**src/rtl/battleship_game_ctrl_if.sv**
```systemverilog
// battleship_game_ctrl_if: button/ship-map inputs and board/cursor/status outputs of the game controller.
interface battleship_game_ctrl_if;
   logic                  start;
   logic                  btn_up;
   logic                  btn_down;
   logic                  btn_left;
   logic                  btn_right;
   logic                  btn_fire;
   logic [24:0]           ships_jugador;
   logic [24:0]           ships_pc;
   logic [2:0]            i_actual;
   logic [2:0]            j_actual;
   logic [4:0][4:0][1:0]  tablero_jugador;
   logic [4:0][4:0][1:0]  tablero_pc;
   logic                  turn;
   logic                  game_over;
   logic                  winner;
   modport master (
      output start, btn_up, btn_down, btn_left, btn_right, btn_fire, ships_jugador, ships_pc,
      input  i_actual, j_actual, tablero_jugador, tablero_pc, turn, game_over, winner
   );
   modport slave (
      input  start, btn_up, btn_down, btn_left, btn_right, btn_fire, ships_jugador, ships_pc,
      output i_actual, j_actual, tablero_jugador, tablero_pc, turn, game_over, winner
   );
endinterface

```
**src/rtl/battleship_game_ctrl.sv**
```systemverilog
// battleship_game_ctrl: turn-based 5x5 battleship controller with cursor, both boards, LFSR PC shots and winner detection.
module battleship_game_ctrl #(
   parameter int         PC_DELAY  = 25000000,
   parameter logic [7:0] LFSR_SEED = 8'hA5
) (
   input logic                   clk,
   input logic                   rst,
   battleship_game_ctrl_if.slave io
);
   localparam int CW = (PC_DELAY > 1) ? $clog2(PC_DELAY) : 1;
   typedef enum logic [2:0] {
      IDLE, PLAYER_TURN, PLAYER_RESOLVE, PC_WAIT, PC_PICK, PC_RESOLVE, GAME_OVER
   } state_t;
   state_t           r_state;
   logic [7:0]       r_lfsr;
   logic [CW-1:0]    r_cnt;
   logic [2:0]       r_i, r_j;
   logic [24:0][1:0] r_bj, r_bp;
   logic [4:0]       r_ships_j, r_ships_p, r_hits_j, r_hits_p;
   logic             r_hit, r_turn, r_game_over, r_winner;
   logic [4:0]       w_cur, w_idx, w_cnt_j, w_cnt_p, w_nh_p, w_nh_j;
   logic [1:0]       w_pcell, w_jcell;
   logic             w_fb;
   function automatic logic [24:0][1:0] load(input logic [24:0] s);
      logic [24:0][1:0] b;
      for (int k = 0; k < 25; k++) b[k] = {1'b0, s[k]};
      return b;
   endfunction
   always_comb begin
      w_fb    = r_lfsr[7] ^ r_lfsr[5] ^ r_lfsr[4] ^ r_lfsr[3];
      w_cur   = 5'(r_i) * 5'd5 + 5'(r_j);
      w_idx   = r_lfsr[4:0];
      w_pcell = r_bp[w_cur];
      w_jcell = (w_idx < 5'd25) ? r_bj[w_idx] : 2'b11;
      w_cnt_j = 5'($countones(io.ships_jugador));
      w_cnt_p = 5'($countones(io.ships_pc));
      w_nh_p  = r_hits_p + {4'd0, r_hit};
      w_nh_j  = r_hits_j + {4'd0, r_hit};
   end
   always_ff @(posedge clk) begin
      if (rst) begin
         r_state     <= IDLE;
         r_lfsr      <= LFSR_SEED;
         r_cnt       <= '0;
         r_i         <= '0;
         r_j         <= '0;
         r_bj        <= '0;
         r_bp        <= '0;
         r_ships_j   <= '0;
         r_ships_p   <= '0;
         r_hits_j    <= '0;
         r_hits_p    <= '0;
         r_hit       <= 1'b0;
         r_turn      <= 1'b0;
         r_game_over <= 1'b0;
         r_winner    <= 1'b0;
      end else begin
         r_lfsr <= {r_lfsr[6:0], w_fb};
         case (r_state)
            IDLE, GAME_OVER: if (io.start) begin
               r_bj      <= load(io.ships_jugador);
               r_bp      <= load(io.ships_pc);
               r_ships_j <= w_cnt_j;
               r_ships_p <= w_cnt_p;
               r_hits_j  <= '0;
               r_hits_p  <= '0;
               r_i       <= '0;
               r_j       <= '0;
               r_turn    <= 1'b0;
               // an empty fleet ends the game at once; PC fleet checked first
               r_game_over <= (w_cnt_p == 5'd0) || (w_cnt_j == 5'd0);
               r_winner    <= (w_cnt_p != 5'd0);
               r_state     <= ((w_cnt_p == 5'd0) || (w_cnt_j == 5'd0)) ? GAME_OVER : PLAYER_TURN;
            end
            PLAYER_TURN: begin
               if (io.btn_fire) begin
                  if (!w_pcell[1]) begin
                     r_bp[w_cur] <= {1'b1, w_pcell[0]};
                     r_hit       <= w_pcell[0];
                     r_state     <= PLAYER_RESOLVE;
                  end
               end else if (io.btn_up)    r_i <= (r_i == 3'd0) ? 3'd4 : r_i - 3'd1;
               else if (io.btn_down)      r_i <= (r_i == 3'd4) ? 3'd0 : r_i + 3'd1;
               else if (io.btn_left)      r_j <= (r_j == 3'd0) ? 3'd4 : r_j - 3'd1;
               else if (io.btn_right)     r_j <= (r_j == 3'd4) ? 3'd0 : r_j + 3'd1;
            end
            PLAYER_RESOLVE: begin
               r_hits_p <= w_nh_p;
               if (w_nh_p == r_ships_p) begin
                  r_state     <= GAME_OVER;
                  r_game_over <= 1'b1;
                  r_winner    <= 1'b0;
               end else begin
                  r_state <= PC_WAIT;
                  r_turn  <= 1'b1;
                  r_cnt   <= CW'(PC_DELAY - 1);
               end
            end
            PC_WAIT: begin
               r_cnt   <= r_cnt - 1'b1;
               r_state <= (r_cnt == '0) ? PC_PICK : PC_WAIT;
            end
            PC_PICK: if (!w_jcell[1]) begin
               r_bj[w_idx] <= {1'b1, w_jcell[0]};
               r_hit       <= w_jcell[0];
               r_state     <= PC_RESOLVE;
            end
            PC_RESOLVE: begin
               r_hits_j <= w_nh_j;
               if (w_nh_j == r_ships_j) begin
                  r_state     <= GAME_OVER;
                  r_game_over <= 1'b1;
                  r_winner    <= 1'b1;
               end else begin
                  r_state <= PLAYER_TURN;
                  r_turn  <= 1'b0;
               end
            end
            default: r_state <= IDLE;
         endcase
      end
   end
   assign io.i_actual        = r_i;
   assign io.j_actual        = r_j;
   assign io.tablero_jugador = r_bj;
   assign io.tablero_pc      = r_bp;
   assign io.turn            = r_turn;
   assign io.game_over       = r_game_over;
   assign io.winner          = r_winner;
endmodule

```
**src/flat_wrapper.sv**
```systemverilog
// flat-port wrapper written by rule: the top's interface ports become plain ports
module battleship_game_ctrl_flat 
#(
   parameter int         PC_DELAY  = 25000000,
   parameter logic [7:0] LFSR_SEED = 8'hA5
)
  (clk, rst, io_start, io_btn_up, io_btn_down, io_btn_left, io_btn_right, io_btn_fire, io_ships_jugador, io_ships_pc, io_i_actual, io_j_actual, io_tablero_jugador, io_tablero_pc, io_turn, io_game_over, io_winner);
  battleship_game_ctrl_if io_i ();
  input logic clk;
  input logic rst;
  input wire logic [$bits(io_i.start)-1:0] io_start;
  input wire logic [$bits(io_i.btn_up)-1:0] io_btn_up;
  input wire logic [$bits(io_i.btn_down)-1:0] io_btn_down;
  input wire logic [$bits(io_i.btn_left)-1:0] io_btn_left;
  input wire logic [$bits(io_i.btn_right)-1:0] io_btn_right;
  input wire logic [$bits(io_i.btn_fire)-1:0] io_btn_fire;
  input wire logic [$bits(io_i.ships_jugador)-1:0] io_ships_jugador;
  input wire logic [$bits(io_i.ships_pc)-1:0] io_ships_pc;
  output wire logic [$bits(io_i.i_actual)-1:0] io_i_actual;
  output wire logic [$bits(io_i.j_actual)-1:0] io_j_actual;
  output wire logic [$bits(io_i.tablero_jugador)-1:0] io_tablero_jugador;
  output wire logic [$bits(io_i.tablero_pc)-1:0] io_tablero_pc;
  output wire logic [$bits(io_i.turn)-1:0] io_turn;
  output wire logic [$bits(io_i.game_over)-1:0] io_game_over;
  output wire logic [$bits(io_i.winner)-1:0] io_winner;
  assign io_i.start = io_start;
  assign io_i.btn_up = io_btn_up;
  assign io_i.btn_down = io_btn_down;
  assign io_i.btn_left = io_btn_left;
  assign io_i.btn_right = io_btn_right;
  assign io_i.btn_fire = io_btn_fire;
  assign io_i.ships_jugador = io_ships_jugador;
  assign io_i.ships_pc = io_ships_pc;
  assign io_i_actual = io_i.i_actual;
  assign io_j_actual = io_i.j_actual;
  assign io_tablero_jugador = io_i.tablero_jugador;
  assign io_tablero_pc = io_i.tablero_pc;
  assign io_turn = io_i.turn;
  assign io_game_over = io_i.game_over;
  assign io_winner = io_i.winner;
  battleship_game_ctrl #(.PC_DELAY(PC_DELAY), .LFSR_SEED(LFSR_SEED)) u_core (.clk(clk), .rst(rst), .io(io_i));
endmodule
```
**config.mk**
```make
export PLATFORM = asap7
export DESIGN_NAME = battleship_game_ctrl_flat
export DESIGN_NICKNAME = d
export VERILOG_FILES = /design/src/rtl/battleship_game_ctrl_if.sv /design/src/rtl/battleship_game_ctrl.sv /design/src/flat_wrapper.sv
export SDC_FILE = /design/constraint.sdc
export NUM_CORES = 1
export LEC_CHECK = 0
export BUFFER_PORTS_ARGS = -buffer_cell BUFx2_ASAP7_75t_R
export CAP_MARGIN = 20
export CORE_MARGIN = 1
export CORE_UTILIZATION = 60
export CORNER = TC
export DETAILED_ROUTE_END_ITERATION = 6
export HOLD_SLACK_MARGIN = 8.0
export PLACE_DENSITY = 0.84
export SETUP_SLACK_MARGIN = 20.0
export SKIP_CTS_REPAIR_TIMING = 1
export SLEW_MARGIN = 25
export SYNTH_ARGS = -nofsm -noshare
export SYNTH_HDL_FRONTEND = slang
export SYNTH_SLANG_ARGS = --single-unit
```
**constraint.sdc**
```tcl
# times in ps, capacitances in fF
create_clock -name clk -period 750 [get_ports clk]
set_clock_uncertainty 5 [all_clocks]
set_input_delay 37.5 -clock clk [delete_from_list [all_inputs] [get_ports clk]]
set_output_delay 37.5 -clock clk [all_outputs]
set_load 10 [all_outputs]
```
* Yosys cells after proc, flatten, opt, wreduce, memory -nomap -nowiden *
Cells that the tools add are included.

storage, ports and cells
  flip-flop bits (word level) = 166
  input port bits = 58
  output and inout bits = 109

cells by class
  bitwise logic cells = 3
  multiply operators = 1
  multiplexer cells = 62
  magnitude comparators = 5
  eq/ne operators = 23
  add/sub/neg operators = 56
  reduce and logical (&&, ||, !) cells = 30

operators by type and width
  kind                                                                    number
  50-bit 2-to-1 mux                                                       5
  50-bit one-hot mux with 2 select lines                                  2
  5-bit adder                                                             22
  50-bit bitwise mux                                                      2
  3-bit 2-to-1 mux                                                        21
  25-bit one-hot mux with 2 select lines                                  1
  1-bit by 1-bit adder with 2-bit output                                  24
  25-bit logical NOT                                                      1
  25-bit 2-to-1 mux                                                       1
  25-bit by 1-bit subtractor with 25-bit output (second input constant)   1
  4-bit AND reduction                                                     6
  5-bit by 1-bit adder with 5-bit output                                  4
  2-bit binary-select mux with 5-bit select                               2
  2-bit demux with 5-bit select                                           2
  5-bit one-hot mux with 2 select lines                                   2
  2-bit != test (second input constant)                                   9
  3-bit one-hot mux with 6 select lines                                   1
  3-bit == test (second input constant)                                   5
  5-bit by 6-bit < comparator with 1-bit output (second input constant)   2
  3-bit one-hot mux with 2 select lines                                   2
  2-bit nonzero test                                                      6
  1-bit 2-to-1 mux                                                        11
  5-bit == test                                                           2
  5-bit by 1-bit >= comparator with 1-bit output (second input constant)  2
  other kinds (24)                                                        44

* Longest topological paths before layout *
Gate-level depths: netlist of the first run.

  depth in word-level cells = 10
  mapped depth = 19
  depth with buffers taken out = 18

* Worst setup path after synthesis of the first run *
No wires, ideal clock.

  path kind = in2reg
  start point = input port io_ships_pc[8]
  end point = register u_core.r_state[2]
  stages on the path = 18
  data arrival time = 685.4 ps
  slack = 39.5 ps
  required time = 724.9 ps
  path through = NAND2x1 > FAx1 > FAx1 > INVx1 > FAx1 > INVx1 > FAx1 > INVx1 > FAx1 > OR2x2 > BUFx2 > FAx1 > XNOR2x2 > XNOR2x2 > AND4x1 > AO32x1 > AO21x1 > OA211x2

between the ends
  cells in the longest elaborated chain, start to end = 10

ends and longest elaborated chain
  what                                                          RTL line                     text
  start, declared                                               flat_wrapper.sv:18           input wire logic [$bits(io_i.ships_pc)-1:0] io_ships_pc;
  1-bit by 1-bit adder with 2-bit output (not written as such)  battleship_game_ctrl.sv:36   w_cnt_p = 5'($countones(io.ships_pc));
  5-bit adder (not written as such) (4 in series)               battleship_game_ctrl.sv:36
  5-bit logical NOT                                             battleship_game_ctrl.sv:73   r_state <= ((w_cnt_p == 5'd0) || (w_cnt_j == 5'd0)) ? GAME_OVER : PLAYER_TURN;
  1-bit logical OR                                              battleship_game_ctrl.sv:73
  3-bit 2-to-1 mux                                              battleship_game_ctrl.sv:73
  3-bit 2-to-1 mux                                              battleship_game_ctrl.sv:60   IDLE, GAME_OVER: if (io.start) begin
  3-bit one-hot mux with 6 select lines                         battleship_game_ctrl.sv:59   case (r_state)
  end signal, assigned                                          battleship_game_ctrl.sv:73
  end signal, assigned                                          battleship_game_ctrl.sv:101  r_state <= (r_cnt == '0) ? PC_PICK : PC_WAIT;
  end, declared                                                 battleship_game_ctrl.sv:14   state_t r_state;

Every way passes these cells. The select of a mux whose other input is x is not followed.
A chain may end at the register's enable or synchronous reset.

* Final worst setup path of the first run *
  start point = input port io_ships_pc[13]
  end point = register u_core.r_state[1]

Same word-level chain as after synthesis.

==> results of run 1 <==
[per-layer routing]
| metal | track usage | vias up | share of wire |
|---|---|---|---|
| M1 | - | 5361 | - |
| M2 | 0.309 | 7864 | 0.32 |
| M3 | 0.286 | 1293 | 0.50 |
| M4 | 0.0374 | 173 | 0.14 |
| M5 | 0.0382 | 5 | 0.040 |
| M6 | 0 | 0 | 0.00068 |
| M7 | 0 | - | 0 |
[synth_stat cells, drive strengths merged, types with 27 or more instances]
master,number
DFFHQN,166
BUF,110
OR3,70
NOR2,50
OA21,65
AND3,85
AO21,95
OAI21,39
OA211,80
AO32,35
FA,40
AND2,52
AOI21,58
XNOR2,42
NAND2,110
INV,202
XOR2,38
OR2,27
[state kept, by name, summed over array words and instances, names as in the netlist]
signal	cells
u_core.io.j_actual	3
u_core.io.i_actual	3
u_core.r_hit	1
u_core.io.tablero_jugador	50
u_core.io.winner	1
u_core.r_ships_p	5
u_core.io.tablero_pc	50
u_core.io.turn	1
u_core.r_cnt	25
u_core.r_hits_p	5
u_core.r_state	3
u_core.r_lfsr	8
u_core.io.game_over	1
u_core.r_ships_j	5
u_core.r_hits_j	5
[area by class of cell]
cell class | instances | area [sq um] | share of cell area
sequential | 166 | 48.4 | 0.240
clock buffer | 18 | 3.48 | 0.0173
multi-input combinational | 1009 | 115 | 0.570
inverter | 202 | 8.86 | 0.0440
timing repair buffer | 256 | 19.2 | 0.0952
tap | 126 | 3.67 | 0.0182
clock inverter | 14 | 2.97 | 0.0148
[where the power goes]
group | leakage (uW) | switching (uW) | total, uW | internal, uW
clock network | 0.00761 | 128 | 239 | 111
logic | 0.130 | 641 | 1100 | 458
registers | 0.0369 | 64.6 | 438 | 373
total | 0.175 | 834 | 1780 | 943
[cell families after synthesis]
group | share of synthesized area
adders and majority gates | 0.0452
AOI/OAI and AO/OA | 0.300
buffers and inverters | 0.0960
and+or+nand+nor | 0.219
DFF | 0.268
xor gates and xnor gates | 0.0713
[through the flow]
stage | power [uW] | utilization | instance area, sq um | setup slack, ps | setup TNS (ps)
finish | 1780 | 0.685 | 201 | 49.9 | 0
global route | 1820 | 0.685 | 201 | 24.8 | 0
CTS | 1760 | 0.667 | 196 | 52.6 | 0
detailed placement | 1530 | 0.645 | 190 | -13.4 | -38.4
global placement | 1510 | 0.645 | 190 | -0.338 | -0.563
floorplan | 1390 | - | 180 | 39.5 | 0
[worst min-delay path: cells and delay by family]
kind	cells	cell delay [ps]
AO/OA/AOI/OAI	3	44
buffers and inverters	2	35
[worst min-delay path by stage]
stage	to	slack (ps)	depth (start not counted)
2_1_floorplan	u_core.r_lfsr[7]$_SDFF_PP1_	41	1
3_3_place_gp	u_core.r_lfsr[7]$_SDFF_PP1_	41	1
3_5_place_dp	u_core.r_lfsr[7]$_SDFF_PP1_	42	1
4_1_cts	u_core.io.tablero_jugador[42]$_SDFFE_PP0P_	-27	3
5_1_grt	u_core.io.tablero_jugador[36]$_SDFFE_PP0P_	7	5
6_report	u_core.io.tablero_pc[18]$_SDFFE_PP0P_	7	5
==> impl_metrics.env, run 1 <==
export IMPL_area_delta_synth_final_pct=11.6
export IMPL_tightest_slew_ps=224
export IMPL_synth_top_area_cell="DFFHQNx1"
export IMPL_rsz0062_at_grt="false"
export IMPL_cap_violations=0
export IMPL_synth_top_area_share=0.268
export IMPL_drive_gt1_frac=0.372
export IMPL_ios=167
export IMPL_worstSetupPathType="in -> reg"
export IMPL_cp_start_kind="primary input"
export IMPL_die_width_um=19.3
export IMPL_irDropWorstVdd_mv=4.07
export IMPL_timing_rr_end="u_core.io.tablero_pc[0]$_SDFFE_PP0P_"
export IMPL_worstRegToRegCells=12
export IMPL_insertion_delay_ps=89
export IMPL_crit_cells=19
export IMPL_dr_wl_m4_um=617
export IMPL_fill_cells=1446
export IMPL_hold_start="io_ships_pc[9]"
export IMPL_p_per_area_nw_per_um2=8820
export IMPL_maxSlewHeadroom=0.301
export IMPL_core_area_sq_um=294
export IMPL_grt_pass1_vias=13062
export IMPL_synth_nets=1585
export IMPL_ant_nets=0
export IMPL_synthTopCellsByArea="DFFHQNx1 (27%), NAND2x1 (5.3%), OA211x2 (5.2%)"
export IMPL_drtIter0Drc=402
export IMPL_synth_area_sq_um=180
export IMPL_start_util=0.614
export IMPL_route_detailed_drc=0
export IMPL_end_kind="flip-flop"
export IMPL_finalSetupViolCount=0
export IMPL_crit_path_start="io_ships_pc[13]"
export IMPL_syn_area_per_cell_sq_um=0.121
export IMPL_hp_class="in -> reg"
export IMPL_clkTransAtPathRegs_ps=21
export IMPL_cp_slowest_stage_delay_ps=92
export IMPL_die_h_um=19.3
export IMPL_grt_overflow_total=0
export IMPL_clock_tree_root_cell="BUFx4"
export IMPL_nNetsFinal=1750
export IMPL_grt_pass1_wl_um=6580
export IMPL_yosysWarnings=1
export IMPL_m2_length_um=1400
export IMPL_layout_min_cycle_time_ps=700
export IMPL_synth_cell_types=40
export IMPL_critPathTopFamily="adder cells"
export IMPL_fmax_mhz=1430
export IMPL_crit_top_cell="FAx1"
export IMPL_final_common_cell="BUFx2"
export IMPL_cts_buffers=17
export IMPL_final_cell_mix="BUFx2 (233), INVx1 (201), DFFHQNx1 (165)"
export IMPL_crit_chain="BUFx2 > BUFx2 > NAND2x1 > FAx1 > FAx1 > INVx1 > FAx1 > INVx1 > FAx1 > INVx1 > FAx1 > OR2x2 > FAx1 > XNOR2x2 > XNOR2x2 > AND4x1 > AO32x1 > AO21x1 > OA211x2"
export IMPL_dpl_hpwl_um=3090
export IMPL_cts_max_level=4
export IMPL_hold_viol=0
export IMPL_crit_arrival_ps=762
export IMPL_place_congestion=0.609
export IMPL_p_leak_uw=0.175
export IMPL_tritoncts="built"
export IMPL_ys_seq_area_frac=0.268
export IMPL_dp_cells=1689
export IMPL_synth_flop_cell="DFFHQNx1"
export IMPL_via_per_inst=8.21
export IMPL_cts_sinks=166
export IMPL_post_route_period_util=0.933
export IMPL_first_pass_iters=6
export IMPL_r2r_setup_slack_ps=92
export IMPL_critPathBufInv=5
export IMPL_wl_per_cell_um=2.46
export IMPL_wl_um=4410
export IMPL_path_max_fanout=5
export IMPL_vias=14696
export IMPL_outcome="completed"
export IMPL_rows=63
export IMPL_synthArstFlopShare=0
export IMPL_required_ps=812
export IMPL_critPathCapture="u_core.r_state[1]$_SDFFE_PP0P_"
export IMPL_grt_max_degree=67
export IMPL_syn_inst=1487
export IMPL_slew_violations=0
export IMPL_dieArea_sq_um=374
export IMPL_antennaDiodeCount=0
export IMPL_crit_slowest_cell="FAx1"
export IMPL_dr_wl_m3_um=2210
export IMPL_stdcell_count=1791
export IMPL_r2r_start="u_core.io.i_actual[0]$_SDFFE_PP0P_"
export IMPL_gr_usage_all_layers=0.138
export IMPL_clock_path_buffers=2
export IMPL_port_buffers=166
export IMPL_ys_seq_elements=166
export IMPL_fin_hold_ws_ps=7.31
Power figures use the tool's default switching activity.
==> inputs of run 2 (changes only) <==
--- a/config.mk
+++ b/config.mk
@@ -12,7 +12,7 @@
 export CORNER = TC
 export DETAILED_ROUTE_END_ITERATION = 6
 export HOLD_SLACK_MARGIN = 8.0
-export PLACE_DENSITY = 0.84
+export PLACE_DENSITY = 0.86
 export SETUP_SLACK_MARGIN = 20.0
 export SKIP_CTS_REPAIR_TIMING = 1
 export SLEW_MARGIN = 25
==> run 2 against run 1 <==
Cell area barely moved. Global-route usage is 0.13 points higher. Cell count about the same. Largest cell class unchanged. Power grew 2.3%. Worst setup slack lost 6.3 ps. Critical endpoint is now u_core.io.tablero_pc[2]$_SDFFE_PP0P_. Non-clock buffer count up 1. Critical path depth is 8 lower. Highest routed layer unchanged. Via count about the same. Critical path type is now reg -> reg. Fmax decreased by 0.89%.
==> impl_metrics.env, run 2 (synthesis results as in run 1) <==
export IMPL_tritoncts="built"
export IMPL_cp_start_kind="flip-flop"
export IMPL_clock_tree_root_cell="BUFx4"
export IMPL_ios=167
export IMPL_final_cell_mix="BUFx2 (237), INVx1 (201), DFFHQNx1 (165)"
export IMPL_slew_violations=0
export IMPL_cts_max_level=4
export IMPL_clock_path_buffers=2
export IMPL_wl_um=4440
export IMPL_start_util=0.614
export IMPL_drtIter0Drc=409
export IMPL_crit_arrival_ps=775
export IMPL_worstSetupPathType="reg -> reg"
export IMPL_fill_cells=1423
export IMPL_dieArea_sq_um=374
export IMPL_grt_overflow_total=0
export IMPL_area_delta_synth_final_pct=11.5
export IMPL_m2_length_um=1390
export IMPL_seqCellArea_sq_um=48.4
export IMPL_fmax_mhz=1420
export IMPL_port_buffers=166
export IMPL_fin_area_sq_um=201
export IMPL_antennaDiodeCount=0
export IMPL_fin_hold_ws_ps=8.02
export IMPL_rsz0062_at_grt="false"
export IMPL_maxSlewHeadroom=0.254
export IMPL_gr_usage_all_layers=0.139
export IMPL_crit_slowest_cell="FAx1"
export IMPL_grt_max_degree=59
export IMPL_multi_input_area_sq_um=115
export IMPL_rows=63
export IMPL_layout_min_cycle_time_ps=706
export IMPL_end_kind="flip-flop"
export IMPL_core_area_sq_um=294
export IMPL_critPathTopFamily="simple AND/OR/NAND/NOR gates"
export IMPL_dr_max_layer_used="M6"
export IMPL_cts_buffers=17
export IMPL_crit_chain="NOR2x1 > FAx1 > OR2x2 > FAx1 > INVx1 > AND3x1 > OA211x2 > OR4x1 > OR4x2 > NAND2x2 > AOI211x1"
export IMPL_clkTransAtPathRegs_ps=18
export IMPL_irDropWorstVdd_mv=3.45
export IMPL_cts_sinks=166
export IMPL_insertion_delay_ps=89
export IMPL_outcome="completed"
export IMPL_finalSetupViolCount=0
export IMPL_first_pass_iters=4
export IMPL_grt_pass1_wl_um=6670
export IMPL_path_max_fanout=25
export IMPL_p_per_area_nw_per_um2=9030
export IMPL_nNetsFinal=1751
export IMPL_via_per_inst=8.21
export IMPL_final_common_cell="BUFx2"
export IMPL_die_width_um=19.3
export IMPL_post_route_period_util=0.942
export IMPL_dr_wl_m3_um=2290
export IMPL_vias=14708
export IMPL_hold_viol=0
export IMPL_drive_gt1_frac=0.373
export IMPL_ant_nets=0
export IMPL_dpl_hpwl_um=3120
export IMPL_wl_per_cell_um=2.48
export IMPL_tightest_slew_ps=239
export IMPL_dpl_cell_area_sq_um=190
export IMPL_critPathBufInv=1
export IMPL_cap_violations=0
export IMPL_r2r_setup_slack_ps=44
export IMPL_crit_top_cell="FAx1"
export IMPL_route_detailed_drc=0
export IMPL_die_h_um=19.3
export IMPL_hp_class="in -> reg"
export IMPL_cp_slowest_stage_delay_ps=99
export IMPL_p_leak_uw=0.175
export IMPL_grt_pass1_vias=13233
export IMPL_place_congestion=0.606
export IMPL_dr_wl_m4_um=623
export IMPL_fin_util=0.685
export IMPL_required_ps=819
run 2: area by class of cell:
cell class | count | area share
Multi-Input combinational cell | 1009 | 0.570
Sequential cell | 166 | 0.241
Clock buffer | 24 | 0.0242
Tap cell | 126 | 0.0183
Inverter | 202 | 0.0440
Clock inverter | 8 | 0.00768
Timing Repair Buffer | 257 | 0.0951
run 2: path summary, 6_finish.rpt:
kind                                                      to  cells past startpoint                               start
setup reg to reg        u_core.io.tablero_pc[2]$_SDFFE_PP0P_                     11  u_core.io.i_actual[0]$_SDFFE_PP0P_
hold / removal    u_core.io.tablero_jugador[34]$_SDFFE_PP0P_                      5                io_ships_jugador[17]
setup / recovery        u_core.io.tablero_pc[2]$_SDFFE_PP0P_                     11  u_core.io.i_actual[0]$_SDFFE_PP0P_
hold reg to reg                  u_core.r_lfsr[7]$_SDFF_PP1_                      1         u_core.r_lfsr[6]$_SDFF_PP0_
run 2: worst min-delay path: stages:
cell and delay, ps:
BUFx2 15, BUFx2 20, INVx1 8, AO21x1 18
AOI221x1 13
run 2: metal layers:
| layer | GRT usage | up-vias |
|---|---|---|
| M7 | 0 | - |
| M2 | 0.307 | 7816 |
| M4 | 0.0405 | 181 |
| M6 | 0 | 0 |
| M1 | - | 5361 |
| M3 | 0.298 | 1348 |
| M5 | 0.0288 | 2 |
run 2: power breakdown:
group          switching [uW]  leakage [uW]  internal, uW
sequential               64.2        0.0369           374
combinational             653         0.130           469
clock                     114       0.00844           142
total                     832         0.175           985
run 2: stage by stage:
step | power (uW) | TNS, ps | instances | setup slack [ps]
final | 1820 | 0 | 1792 | 43.6
after global routing | 1860 | 0 | 1792 | 25.4
after floorplan | 1390 | 0 | 1487 | 39.5
after global placement | 1530 | 0 | 1691 | 3.98
after CTS | 1800 | 0 | 1723 | 59.6
after detailed placement | 1550 | -41.2 | 1691 | -14.6
